<file path="src/rtl/prog_loader_pkg.sv">
// Shared loader constants, FSM state encoding and header validation.
package prog_loader_pkg;

    localparam int DEPTH = 16;
    localparam int AW = 4;
    localparam logic [7:0] MAGIC = 8'hA5;

    typedef logic [2:0] state_t;
    localparam state_t ST_IDLE = 3'd0;
    localparam state_t ST_HI   = 3'd1;
    localparam state_t ST_LO   = 3'd2;
    localparam state_t ST_WR   = 3'd3;
    localparam state_t ST_CHK  = 3'd4;
    localparam state_t ST_DONE = 3'd5;
    localparam state_t ST_ERR  = 3'd6;

    // Header: magic in [15:8], zero pad in [7:5], instruction count 1..DEPTH in [4:0].
    function automatic logic hdr_ok(input logic [15:0] h);
        return (h[15:8] == MAGIC) && (h[7:5] == 3'b000) &&
               (h[4:0] != 5'd0) && (int'(h[4:0]) <= DEPTH);
    endfunction

endpackage

</file>
<file path="src/rtl/prog_loader_if.sv">
// Host word stream plus instruction memory write port.
interface prog_loader_if #(parameter int AW = 4);
    logic [15:0]   in_data;
    logic          in_valid;
    logic          in_ready;
    logic          imem_we;
    logic [AW-1:0] imem_addr;
    logic [31:0]   imem_wdata;

    modport slave (
        input  in_data, in_valid,
        output in_ready, imem_we, imem_addr, imem_wdata
    );

    modport master (
        output in_data, in_valid,
        input  in_ready, imem_we, imem_addr, imem_wdata
    );
endinterface

</file>
<file path="src/rtl/prog_loader.sv">
// Fills instruction memory from the host stream and holds the core in reset
// until a checksum-verified program has been written.
module prog_loader
    import prog_loader_pkg::*;
(
    input  logic          clk,
    input  logic          sys_rst,
    prog_loader_if.slave  bus,
    output logic          core_rst,
    output logic          busy,
    output logic          done,
    output logic          err
);

    state_t        state;
    logic [AW-1:0] idx;
    logic [4:0]    n_q;
    logic [15:0]   hi_q;
    logic [15:0]   csum;
    logic          accept;

    assign bus.in_ready = !sys_rst && (state != ST_WR);
    assign accept       = bus.in_valid && bus.in_ready;

    always_ff @(posedge clk) begin
        if (sys_rst) begin
            state          <= ST_IDLE;
            idx            <= '0;
            n_q            <= '0;
            hi_q           <= '0;
            csum           <= '0;
            bus.imem_we    <= 1'b0;
            bus.imem_addr  <= '0;
            bus.imem_wdata <= '0;
            core_rst       <= 1'b1;
            busy           <= 1'b0;
            done           <= 1'b0;
            err            <= 1'b0;
        end else begin
            bus.imem_we <= 1'b0;
            case (state)
                // Any word seen outside a load is a header, even after DONE/ERR.
                ST_IDLE, ST_DONE, ST_ERR: begin
                    if (accept) begin
                        idx      <= '0;
                        csum     <= '0;
                        n_q      <= bus.in_data[4:0];
                        done     <= 1'b0;
                        core_rst <= 1'b1;
                        if (hdr_ok(bus.in_data)) begin
                            state <= ST_HI;
                            busy  <= 1'b1;
                            err   <= 1'b0;
                        end else begin
                            state <= ST_ERR;
                            err   <= 1'b1;
                        end
                    end
                end
                ST_HI: begin
                    if (accept) begin
                        hi_q  <= bus.in_data;
                        csum  <= csum ^ bus.in_data;
                        state <= ST_LO;
                    end
                end
                ST_LO: begin
                    if (accept) begin
                        bus.imem_we    <= 1'b1;
                        bus.imem_addr  <= idx;
                        bus.imem_wdata <= {hi_q, bus.in_data};
                        csum           <= csum ^ bus.in_data;
                        state          <= ST_WR;
                    end
                end
                ST_WR: begin
                    idx   <= idx + AW'(1);
                    state <= ({1'b0, idx} == n_q - 5'd1) ? ST_CHK : ST_HI;
                end
                ST_CHK: begin
                    if (accept) begin
                        busy <= 1'b0;
                        if (bus.in_data == csum) begin
                            state    <= ST_DONE;
                            done     <= 1'b1;
                            core_rst <= 1'b0;
                        end else begin
                            state <= ST_ERR;
                            err   <= 1'b1;
                        end
                    end
                end
                default: begin
                    state <= ST_IDLE;
                    busy  <= 1'b0;
                end
            endcase
        end
    end

endmodule

</file>
<file path="src/flat_wrapper.sv">
// flat-port wrapper written by rule: the top's interface ports become plain ports
module prog_loader_flat import prog_loader_pkg::*;
  (clk, sys_rst, core_rst, busy, done, err, bus_in_data, bus_in_valid, bus_in_ready, bus_imem_we, bus_imem_addr, bus_imem_wdata);
  prog_loader_if #(.AW(4)) bus_i ();
  input  logic clk;
  input  logic sys_rst;
  output logic core_rst;
  output logic busy;
  output logic done;
  output logic err;
  input wire logic [$bits(bus_i.in_data)-1:0] bus_in_data;
  input wire logic [$bits(bus_i.in_valid)-1:0] bus_in_valid;
  output wire logic [$bits(bus_i.in_ready)-1:0] bus_in_ready;
  output wire logic [$bits(bus_i.imem_we)-1:0] bus_imem_we;
  output wire logic [$bits(bus_i.imem_addr)-1:0] bus_imem_addr;
  output wire logic [$bits(bus_i.imem_wdata)-1:0] bus_imem_wdata;
  assign bus_i.in_data = bus_in_data;
  assign bus_i.in_valid = bus_in_valid;
  assign bus_in_ready = bus_i.in_ready;
  assign bus_imem_we = bus_i.imem_we;
  assign bus_imem_addr = bus_i.imem_addr;
  assign bus_imem_wdata = bus_i.imem_wdata;
  prog_loader u_core (.clk(clk), .sys_rst(sys_rst), .bus(bus_i), .core_rst(core_rst), .busy(busy), .done(done), .err(err));
endmodule
</file>
<file path="config.mk">
export PLATFORM = asap7
export DESIGN_NAME = prog_loader_flat
export DESIGN_NICKNAME = d
export VERILOG_FILES = /design/src/rtl/prog_loader_pkg.sv /design/src/rtl/prog_loader_if.sv /design/src/rtl/prog_loader.sv /design/src/flat_wrapper.sv
export SDC_FILE = /design/constraint.sdc
export NUM_CORES = 1
export LEC_CHECK = 0
export BUFFER_PORTS_ARGS = -buffer_cell BUFx2_ASAP7_75t_R
export CAP_MARGIN = 10
export CORE_MARGIN = 1.5
export CORE_UTILIZATION = 63
export CORNER = WC
export DETAILED_ROUTE_END_ITERATION = 10
export PLACE_DENSITY = 0.95
export SYNTH_ARGS = -nofsm -noshare
export SYNTH_HDL_FRONTEND = slang
export SYNTH_SLANG_ARGS = --single-unit
export TNS_END_PERCENT = 100
</file>
<file path="constraint.sdc">
# times in ps, capacitances in fF
create_clock -name clk -period 840 [get_ports clk]
set_input_delay 84 -clock clk [delete_from_list [all_inputs] [get_ports clk]]
set_output_delay 84 -clock clk [all_outputs]
set_load 5 [all_outputs]
</file>
==> results of run 1 <==
## metrics by stage
step,utilization (%),area (sq um),power [uW],setup WS [ps]
CTS,64.8,66.0,193,174
global placement,63.3,64.6,146,212
floorplan,-,65.9,144,369
detailed placement,63.3,64.6,147,184
global route,64.8,66.0,198,135
finish,64.8,66.0,193,159
## worst max-delay path: cells and delay by family (launching register included)
kind | cells | cell delay, ps
compound gates | 2 | 165
buf+inv | 2 | 185
flops | 1 | 157
simple gates | 2 | 141
## report_power, final
| part | leakage, uW | internal [uW] | total, uW | switching (uW) |
|---|---|---|---|---|
| Combinational | 0.618 | 17.3 | 38.9 | 20.9 |
| Clock | 0.0216 | 17.2 | 50.0 | 32.8 |
| Sequential | 0.220 | 100 | 104 | 3.67 |
| Total | 0.859 | 135 | 193 | 57.4 |
## kinds of logic (layout without fill, tap and decap cells)
kind of cell    count (synthesis)  after routing  synth area share, %
xor+xnor                       18             18                 4.40
fa+ha+maj                       1              1                0.199
compound gates                144            144                 24.7
flops                          85             85                 37.6
simple gates                  121            121                 16.9
buf+inv                       151            139                 16.2
## final cells by class
class                           count  area, sq um
Timing Repair Buffer               64         4.67
Multi-Input combinational cell    284         30.4
Tap cell                           74         2.16
Inverter                           59         2.61
Clock buffer                       12         1.05
Sequential cell                    85         24.8
Clock inverter                      4        0.365
Fill cell                         494         35.9
## metal layers
layer	wire (um)	share of wire, %	up-vias	global-route usage (%)
M7	0	0	-	0
M6	0	0	0	0
M5	33	2.8	0	2.31
M4	128	11	43	2.76
M3	593	51	310	17.0
M2	406	35	2328	17.7
M1	-	-	1666	-
## placed cells by master, fill, tap and decap left out, types with 2 or more instances in the layout
cell type  netlist  routed
OR4x1            8       8
NAND2x1         57      57
AND2x2          19      19
DFFHQNx1        85      85
INVx1           58      57
INVx2            1       2
OR2x2            5       5
NOR2x1           4       4
OR3x1            6       6
INVx3            0       2
AO21x1          32      32
AO221x1          3       3
NAND2x2          2       2
AND5x1           4       4
BUFx2           61      74
XOR2x2          16      16
AOI21x1          4       4
OAI22x1         16      16
OA211x2         64      64
OA21x2          22      22
AND4x1           5       5
AND3x1           9       9
## registers in the layout (all words and copies together), names as in the netlist
| name | count |
|---|---|
| u_core.bus.imem_wdata | 32 |
| u_core.csum | 16 |
| u_core.hi_q | 16 |
| u_core.n_q | 5 |
| u_core.bus.imem_addr | 4 |
| u_core.idx | 4 |
| u_core.state | 3 |
| u_core.bus.imem_we | 1 |
| u_core.busy | 1 |
| u_core.core_rst | 1 |
| u_core.done | 1 |
| u_core.err | 1 |
## worst max path at each step
stage | end | cells after the start
2_1_floorplan | u_core.hi_q[10]$_SDFFE_PP0P_ | 9
3_3_place_gp | u_core.bus.imem_wdata[22]$_SDFFE_PP0P_ | 6
3_5_place_dp | u_core.bus.imem_wdata[22]$_SDFFE_PP0P_ | 6
4_1_cts | u_core.bus.imem_wdata[22]$_SDFFE_PP0P_ | 6
5_1_grt | u_core.bus.imem_wdata[23]$_SDFFE_PP0P_ | 6
6_report | u_core.bus.imem_wdata[22]$_SDFFE_PP0P_ | 6
## what timing repair did
item                      4_1_cts  5_1_grt
resized for setup               0        0
hold endpoints to repair        1        0
hold buffers                    1        0
==> reports/results.tsv, run 1 <==
stage	metric	value	unit
status	status	finished, final reports clean	
critical_path	critPathRequiredTime	921	ps
timing	report.final.slew_viol_count	0	
hold_path	min-delay-path-class	input port to flip-flop	
timing	hold_viol	0	
timing	fmax	1.47	GHz
cts	clockBufferDepth	2	
die	core_area	102	sq um
cts	tritoncts	done	
die	start_util	64.6	%
critical_path	r2r_end	u_core.bus.imem_wdata[22]$_SDFFE_PP0P_	
layout	instances_no_fill	582	
power	p_leak	0.859	uW
critical_path	rr_worst_depth	6	
synthesis	synth_flop_cell	DFFHQNx1	
timing	setup_viol	0	
critical_path	worst-r2r-setup-slack	159	ps
cts	insertion_delay	104	ps
critical_path	critical_path_arrival	762	ps
detailed_routing	drtIter0Drc	170	
place	portBuffers	60	
timing	worstMarginPinSlew	268	ps
synthesis	synthCells	520	
detailed_routing	ant_nets	0	
cts	cts_buffers	9	
critical_path	worstPathMaxFanout	33	
power	max-vdd-ir-drop	1.14	mV
timing	finalSetupTns	0	ps
critical_path	crit_chain	INVx1 -> OA211x2 -> NAND2x2 -> INVx2 -> NAND2x1 -> OA211x2	
synthesis	syn-num-nets	539	
timing	skew	13.7	ps
grt	overflow	0	
cts	cts_root_buffer	BUFx2	
synthesis	ys_types	32	
critical_path	cp_common_cell	OA211x2	
detailed_routing	drc	0	
detailed_routing	dr.pass1.iters	4	
grt	grt_usage	8.17	%
timing	period_needed	681	ps
timing	rsz0062_at_grt	no	
synthesis	synth_common_cells	DFFHQNx1 (85), OA211x2 (64), BUFx2 (61)	
grt	grt_max_degree	60	
synthesis	yosysMostFrequentCell	DFFHQNx1	
die	die_w	13.2	um
detailed_routing	dr_total_vias	4347	
layout	layout-drive-gt1-share	42.3	%
cts	post-cts-setup-buffers	0	
timing	relSlewSlack	16.3	%
hold_path	min_to	u_core.done$_SDFFE_PP0P_	
hold_path	whs_path_depth	3	
synthesis	seq_area_frac_synth	37.6	%
critical_path	crit_start	u_core.state[2]$_SDFFE_PP0P_	
die	die_h	13.2	um
die	dieArea	175	sq um
timing	fin_crit_sh	81.1	%
critical_path	path_class	flip-flop to flip-flop	
synthesis	async_flop_share	0	%
die	io_pins	61	
synthesis	synth_top_area_share	37.6	%
synthesis	syn_area_per_cell	0.127	sq um
grt	grt_pass1_wl	1910	um
critical_path	reg2reg_from	u_core.state[2]$_SDFFE_PP0P_	
synthesis	synth_area	65.9	sq um
synthesis	yosys_warnings	1	
layout	diodes	0	
critical_path	max_stage_delay	157	ps
timing	hold-worst-slack	15.9	ps
layout	synthToLayoutAreaGrowth	0.243	%
place	gp_congestion	0.551	
cts	cts_max_level	3	
power	powerDensity	2920	nW/um^2
layout	nets	522	
place	dp_cells	565	
synthesis	synth_top_cell_by_area	DFFHQNx1	
detailed_routing	via_per_inst	7.47	
grt	grt_pass1_vias	4004	
synthesis	synthTopCellsByArea	DFFHQNx1 (38%), OA211x2 (11%), NAND2x1 (7.6%)	
detailed_routing	wl_per_cell	2.00	um
die	rows	37	
detailed_routing	wl	1160	um
synthesis	ys_seq_elements	85	
hold_path	hp-start	sys_rst	
critical_path	startpoint_type	flip-flop	
place	hpwl	840	um
critical_path	end_kind	flip-flop	
flow_run	drv_cap	0	
cts	clk_pin_slew	64	ps
cts	clock-sinks	85	
critical_path	slowest_stage	DFFHQNx1	
Power figures use the tool's default switching activity.
==> inputs of run 2 (changes only) <==
Settings changed: ABC_AREA from default to 1, CORE_UTILIZATION 63 to 53, PLACE_DENSITY 0.95 to 0.89.
Clock period 840 ps to 577 ps, I/O delays scaled along.
==> reports/results.tsv, run 2 <==
stage	metric	value	unit
synthesis	synthCells	476	
detailed_routing	dr_total_vias	3866	
detailed_routing	wl_m4	91	um
timing	relSlewSlack	27.6	%
synthesis	synth_flop_cell	DFFHQNx1	
power	clock_power_share	30.4	%
synthesis	synth_area	61.2	sq um
layout	layout-drive-gt1-share	39.1	%
timing	report.final.slew_viol_count	0	
timing	worstMarginPinSlew	232	ps
cts	post-cts-setup-buffers	0	
cts	cts_max_level	3	
place	hpwl	787	um
timing	finalSetupTns	0	ps
layout	top_regs	u_core.bus.imem_wdata x32, u_core.csum x16, u_core.hi_q x16	
synthesis	syn_area_per_cell	0.129	sq um
detailed_routing	dr.pass1.iters	2	
synthesis	yosys_warnings	1	
synthesis	synth_common_cells	DFFHQNx1 (85), INVx1 (67), OA21x2 (53)	
die	die_h	13.7	um
cts	cts-resized-gates	0	
layout	largest-register	u_core.bus.imem_wdata	
cts	cts_buffers	9	
cts	hold_buffers	0	
die	die_w	13.7	um
cts	tritoncts	done	
grt	grt_max_degree	63	
layout	instances_no_fill	595	
detailed_routing	m3_length	523	um
timing	fmax	1.81	GHz
cts	clk_pin_slew	46	ps
place	portBuffers	60	
critical_path	critical_path_arrival	625	ps
detailed_routing	wl	1070	um
synthesis	async_flop_share	0	%
critical_path	critPathBufInv	1	
power	p_sw_share	29.5	%
timing	skew	7.30	ps
detailed_routing	wl_per_cell	1.80	um
power	p_seq_share	52.0	%
layout	largest_register_ffs	32	
hold_path	min-delay-path-class	input port to flip-flop	
grt	grt_usage	6.96	%
power	comb_power_share	17.6	%
critical_path	path_class	flip-flop to flip-flop	
synthesis	seq_area_frac_synth	40.5	%
detailed_routing	wl_m2	432	um
place	gp_congestion	0.547	
detailed_routing	drc	0	
layout	nets	531	
synthesis	yosysMostFrequentCell	DFFHQNx1	
detailed_routing	ant_nets	0	
cts	clock-sinks	85	
critical_path	crit_chain	NOR2x2 -> NAND2x2 -> AND3x1 -> NAND2x2 -> INVx3 -> OA21x2	
layout	final_common_cell	DFFHQNx1	
cts	insertion_delay	94	ps
critical_path	cp_common_cell	NAND2x2	
power	powerDensity	4280	nW/um^2
synthesis	synth_top_area_share	40.5	%
timing	fin_crit_sh	95.6	%
critical_path	end_kind	flip-flop	
layout	synthToLayoutAreaGrowth	8.55	%
grt	grt_pass1_wl	1780	um
critical_path	critPathRequiredTime	651	ps
grt	overflow	0	
synthesis	ys_types	30	
power	cellInternalPower	200	uW
flow_run	drv_cap	0	
detailed_routing	via_per_inst	6.50	
synthesis	synthTopCellsByArea	DFFHQNx1 (40%), OA21x2 (8.8%), NAND2x1 (7.4%)	
power	max-vdd-ir-drop	2.52	mV
critical_path	startpoint_type	flip-flop	
die	core_area	113	sq um
die	start_util	54.4	%
layout	final_cell_mix	DFFHQNx1 (85), INVx1 (66), BUFx2 (62)	
critical_path	max_stage_delay	119	ps
timing	rsz0062_at_grt	no	
status	status	finished, final reports clean	
die	io_pins	61	
critical_path	cp_top_family	simple AND/OR/NAND/NOR gates	
power	p_sw	84.1	uW
power	p_leak	0.836	uW
layout	diodes	0	
grt	grt_pass1_vias	3675	
die	dieArea	189	sq um
timing	hold_viol	0	
critical_path	worstPathMaxFanout	37	
cts	clockBufferDepth	2	
die	rows	39	
synthesis	syn-num-nets	495	
timing	period_needed	552	ps
place	dp_cells	579	
timing	setup_viol	0	
synthesis	synth_top_cell_by_area	DFFHQNx1	
critical_path	slowest_stage	DFFHQNx1	
synthesis	ys_seq_elements	85	
cts	cts_root_buffer	BUFx4	
detailed_routing	drtIter0Drc	67	
==> run 2: layout make-up <==
cell class | instances | area [sq um]
inverters | 71 | 3.22
clock buffers | 10 | 1.12
multi-input cells | 281 | 29.6
flip-flops and latches | 85 | 24.8
fillers | 571 | 46.1
repair buffers | 64 | 4.69
clock inverters | 6 | 0.816
well taps | 78 | 2.27
==> run 2: logic make-up after synthesis <==
kind of cell / after synthesis / synth area share [%]
XOR/XNOR: 18 / 4.71
AO/OA/AOI/OAI: 145 / 24.6
AND/OR/NAND/NOR: 118 / 19.0
buffers and inverters: 110 / 11.3
flip-flops: 85 / 40.5
==> run 2: worst paths after layout <==
kind | from | endpoint | slack, ps | cells past startpoint
setup / recovery | u_core.state[0]$_SDFFE_PP0P_ | u_core.bus.imem_wdata[9]$_SDFFE_PP0P_ | 25 | 6
hold / removal | bus_in_data[5] | u_core.hi_q[5]$_SDFFE_PP0P_ | 16 | 2
setup reg to reg | u_core.state[0]$_SDFFE_PP0P_ | u_core.bus.imem_wdata[9]$_SDFFE_PP0P_ | 25 | 6
hold reg to reg | u_core.hi_q[13]$_SDFFE_PP0P_ | u_core.bus.imem_wdata[29]$_SDFFE_PP0P_ | 73 | 1
==> run 2: metrics by stage <==
stage | cell area [sq um] | hold WS, ps | total power [uW] | setup slack (ps) | utilization, %
after floorplan | 61.2 | 70.9 | 197 | 122 | -
after global placement | 64.5 | 80.8 | 203 | 50.4 | 57.3
after detailed placement | 64.5 | 81.4 | 204 | 33.7 | 57.3
after CTS | 66.5 | 14.9 | 285 | 28.2 | 59.0
after global routing | 66.5 | 11.1 | 292 | 2.55 | 59.0
final | 66.5 | 15.7 | 285 | 25.2 | 59.0
==> run 2: routing by layer <==
metal	track usage, %	share of wire (%)
M2	16.2	40
M3	13.5	49
M4	2.33	8.5
M5	1.88	2.4
M6	0	0
M7	0	0
==> run 2: power groups by stage <==
| stage | clock network [uW] | registers (uW) | logic (uW) |
|---|---|---|---|
| 6_report | 86.4 | 148 | 50.2 |
| 5_1_grt | 91.3 | 148 | 52.7 |
| 4_1_cts | 86.8 | 148 | 50.5 |
| 3_5_place_dp | 0 | 154 | 50.2 |
| 3_3_place_gp | 0 | 154 | 49.5 |
| 2_1_floorplan | 0 | 154 | 43.4 |
==> run 2: worst reg2reg max path, stage by stage (launching register included) <==
cell and delay (ps):
DFFHQNx1 119, NOR2x2 53, NAND2x2 44, AND3x1 90, NAND2x2 56, INVx3 88
OA21x2 81
==> inputs of run 3 (changes only) <==
--- a/config.mk
+++ b/config.mk
@@ -11,6 +11,6 @@
 export CORE_MARGIN = 1.5
-export CORE_UTILIZATION = 53
+export CORE_UTILIZATION = 45
 export CORNER = WC
 export DETAILED_ROUTE_END_ITERATION = 10
-export PLACE_DENSITY = 0.89
+export PLACE_DENSITY = 0.8
 export SYNTH_ARGS = -nofsm -noshare
==> constraint.sdc (replaced) <==
# times in ps, capacitances in fF
create_clock -name clk -period 577 [get_ports clk]
set_input_delay 86.55 -clock clk [delete_from_list [all_inputs] [get_ports clk]]
set_output_delay 86.55 -clock clk [all_outputs]
set_load 5 [all_outputs]
==> reports/results.tsv, run 3 (synthesis results as in run 2) <==
stage	metric	value	unit
status	status	finished, final reports clean	
power	max-vdd-ir-drop	2.16	mV
critical_path	max_stage_delay	118	ps
detailed_routing	via_per_inst	6.48	
layout	largest_register_ffs	32	
layout	nets	532	
cts	cts_buffers	9	
timing	finalSetupTns	0	ps
detailed_routing	m3_length	519	um
detailed_routing	wl_m2	436	um
timing	relSlewSlack	27.2	%
critical_path	end_kind	flip-flop	
critical_path	path_class	flip-flop to flip-flop	
power	p_seq_share	48.4	%
cts	hold_buffers	0	
detailed_routing	wl_m4	91	um
timing	hold-worst-slack	45.6	ps
critical_path	critPathRequiredTime	649	ps
layout	layout-drive-gt1-share	39.2	%
die	die_h	14.7	um
timing	hold_viol	0	
cts	insertion_delay	94	ps
hold_path	min-delay-path-class	input port to flip-flop	
detailed_routing	ant_nets	0	
layout	final_util	51.0	%
detailed_routing	wl	1070	um
critical_path	crit_start	u_core.state[0]$_SDFFE_PP0P_	
power	p_sw	78.8	uW
critical_path	setup.worst_path.end	u_core.hi_q[2]$_SDFFE_PP0P_	
detailed_routing	drc	0	
critical_path	worst-r2r-setup-slack	53	ps
grt	grt_pass1_vias	3706	
layout	fillers	673	
layout	regArea	24.8	sq um
cts	cts_root_buffer	BUFx4	
timing	skew	6.83	ps
cts	clockBufferDepth	2	
cts	cts_max_level	3	
power	p_sw_share	25.7	%
layout	multi_input_area	29.6	sq um
die	dieArea	215	sq um
power	finalPower	306	uW
timing	report.final.slew_viol_count	0	
cts	post-cts-setup-buffers	0	
timing	setup_viol	0	
timing	worstMarginPinSlew	233	ps
timing	period_needed	524	ps
grt	grt_max_degree	63	
place	portBuffers	60	
die	core_area	132	sq um
power	cellInternalPower	227	uW
cts	cts-resized-gates	0	
cts	clock-sinks	85	
detailed_routing	dr.pass1.iters	4	
critical_path	slowest_stage	DFFHQNx1	
layout	synthToLayoutAreaGrowth	9.64	%
power	clock_power_share	35.2	%
critical_path	rr_worst_depth	7	
die	rows	42	
critical_path	critical_path_arrival	596	ps
timing	rsz0062_at_grt	no	
critical_path	worstPathMaxFanout	32	
grt	grt_pass1_wl	1740	um
layout	final_cell_mix	DFFHQNx1 (85), INVx1 (66), BUFx2 (65)	
grt	overflow	0	
layout	diodes	0	
layout	largest-register	u_core.bus.imem_wdata	
layout	final_common_cell	DFFHQNx1	
die	die_w	14.7	um
detailed_routing	dr_total_vias	3902	
die	start_util	46.5	%
detailed_routing	drtIter0Drc	46	
detailed_routing	wl_per_cell	1.78	um
critical_path	startpoint_type	flip-flop	
die	io_pins	61	
place	gp_congestion	0.514	
critical_path	reg2reg_from	u_core.state[0]$_SDFFE_PP0P_	
timing	fmax	1.91	GHz
critical_path	crit_chain	NOR2x2 -> NAND2x2 -> AND3x1 -> BUFx2 -> NAND3x2 -> NAND2x1 -> OA211x2	
layout	top_regs	u_core.bus.imem_wdata x32, u_core.csum x16, u_core.hi_q x16	
timing	fin_crit_sh	90.8	%
flow_run	drv_cap	0	
power	comb_power_share	16.4	%
place	hpwl	774	um
power	powerDensity	4560	nW/um^2
power	p_leak	0.851	uW
grt	grt_usage	6.24	%
critical_path	r2r_end	u_core.hi_q[2]$_SDFFE_PP0P_	
cts	clk_pin_slew	40	ps
cts	tritoncts	done	
## run 3: changes by cell type in the layout (fill, tap and decap cells not counted)
cell | before | now
INVx5 | 3 | 0
BUFx3 | 2 | 1
BUFx4f | 0 | 1
BUFx2 | 62 | 65
CKINVDCx8 | 1 | 0
BUFx24 | 0 | 2
## run 3: power by group through the flow
stage	Combinational [uW]	Clock [uW]	Sequential, uW
CTS	50.5	109	148
detailed placement	50.3	0	154
global route	52.7	113	148
global placement	49.6	0	154
floorplan	43.4	0	154
finish	50.3	108	148
## run 3: cell type report
class,instances,area share [%]
multi-input combinational,281,44.0
inverter,71,4.80
sequential,85,36.9
clock inverter,2,0.282
clock buffer,14,3.26
timing repair buffer,65,7.08
tap,84,3.65
## run 3: worst min path at each step
stage	from	to	slack, ps	cells past startpoint
floorplan	u_core.err$_SDFFE_PP0P_	u_core.err$_SDFFE_PP0P_	76	1
global placement	u_core.err$_SDFFE_PP0P_	u_core.err$_SDFFE_PP0P_	79	1
detailed placement	u_core.hi_q[6]$_SDFFE_PP0P_	u_core.bus.imem_wdata[22]$_SDFFE_PP0P_	81	1
CTS	bus_in_data[11]	u_core.hi_q[11]$_SDFFE_PP0P_	44	2
global route	bus_in_data[11]	u_core.hi_q[11]$_SDFFE_PP0P_	38	2
finish	bus_in_data[11]	u_core.hi_q[11]$_SDFFE_PP0P_	46	2
## run 3: critical path, delay by kind of cell (launching register included)
family	cells	cell delay [ps]
simple gates	5	258
compound gates	1	47
buf+inv	1	61
flops	1	118
## run 3: per-layer routing
layer | track usage (%) | share of wire [%]
M7 | 0 | 0
M6 | 0 | 0
M5 | 1.52 | 2.3
M4 | 2.65 | 8.5
M3 | 12.6 | 48
M2 | 13.6 | 41
## run 3: metrics by stage
stage | instances | area (sq um) | setup WS (ps)
after CTS | 602 | 67.1 | 58.5
after global placement | 586 | 64.8 | 78.1
final | 602 | 67.1 | 53.3
after global routing | 602 | 67.1 | 32.3
after detailed placement | 586 | 64.8 | 65.3
after floorplan | 476 | 61.2 | 122
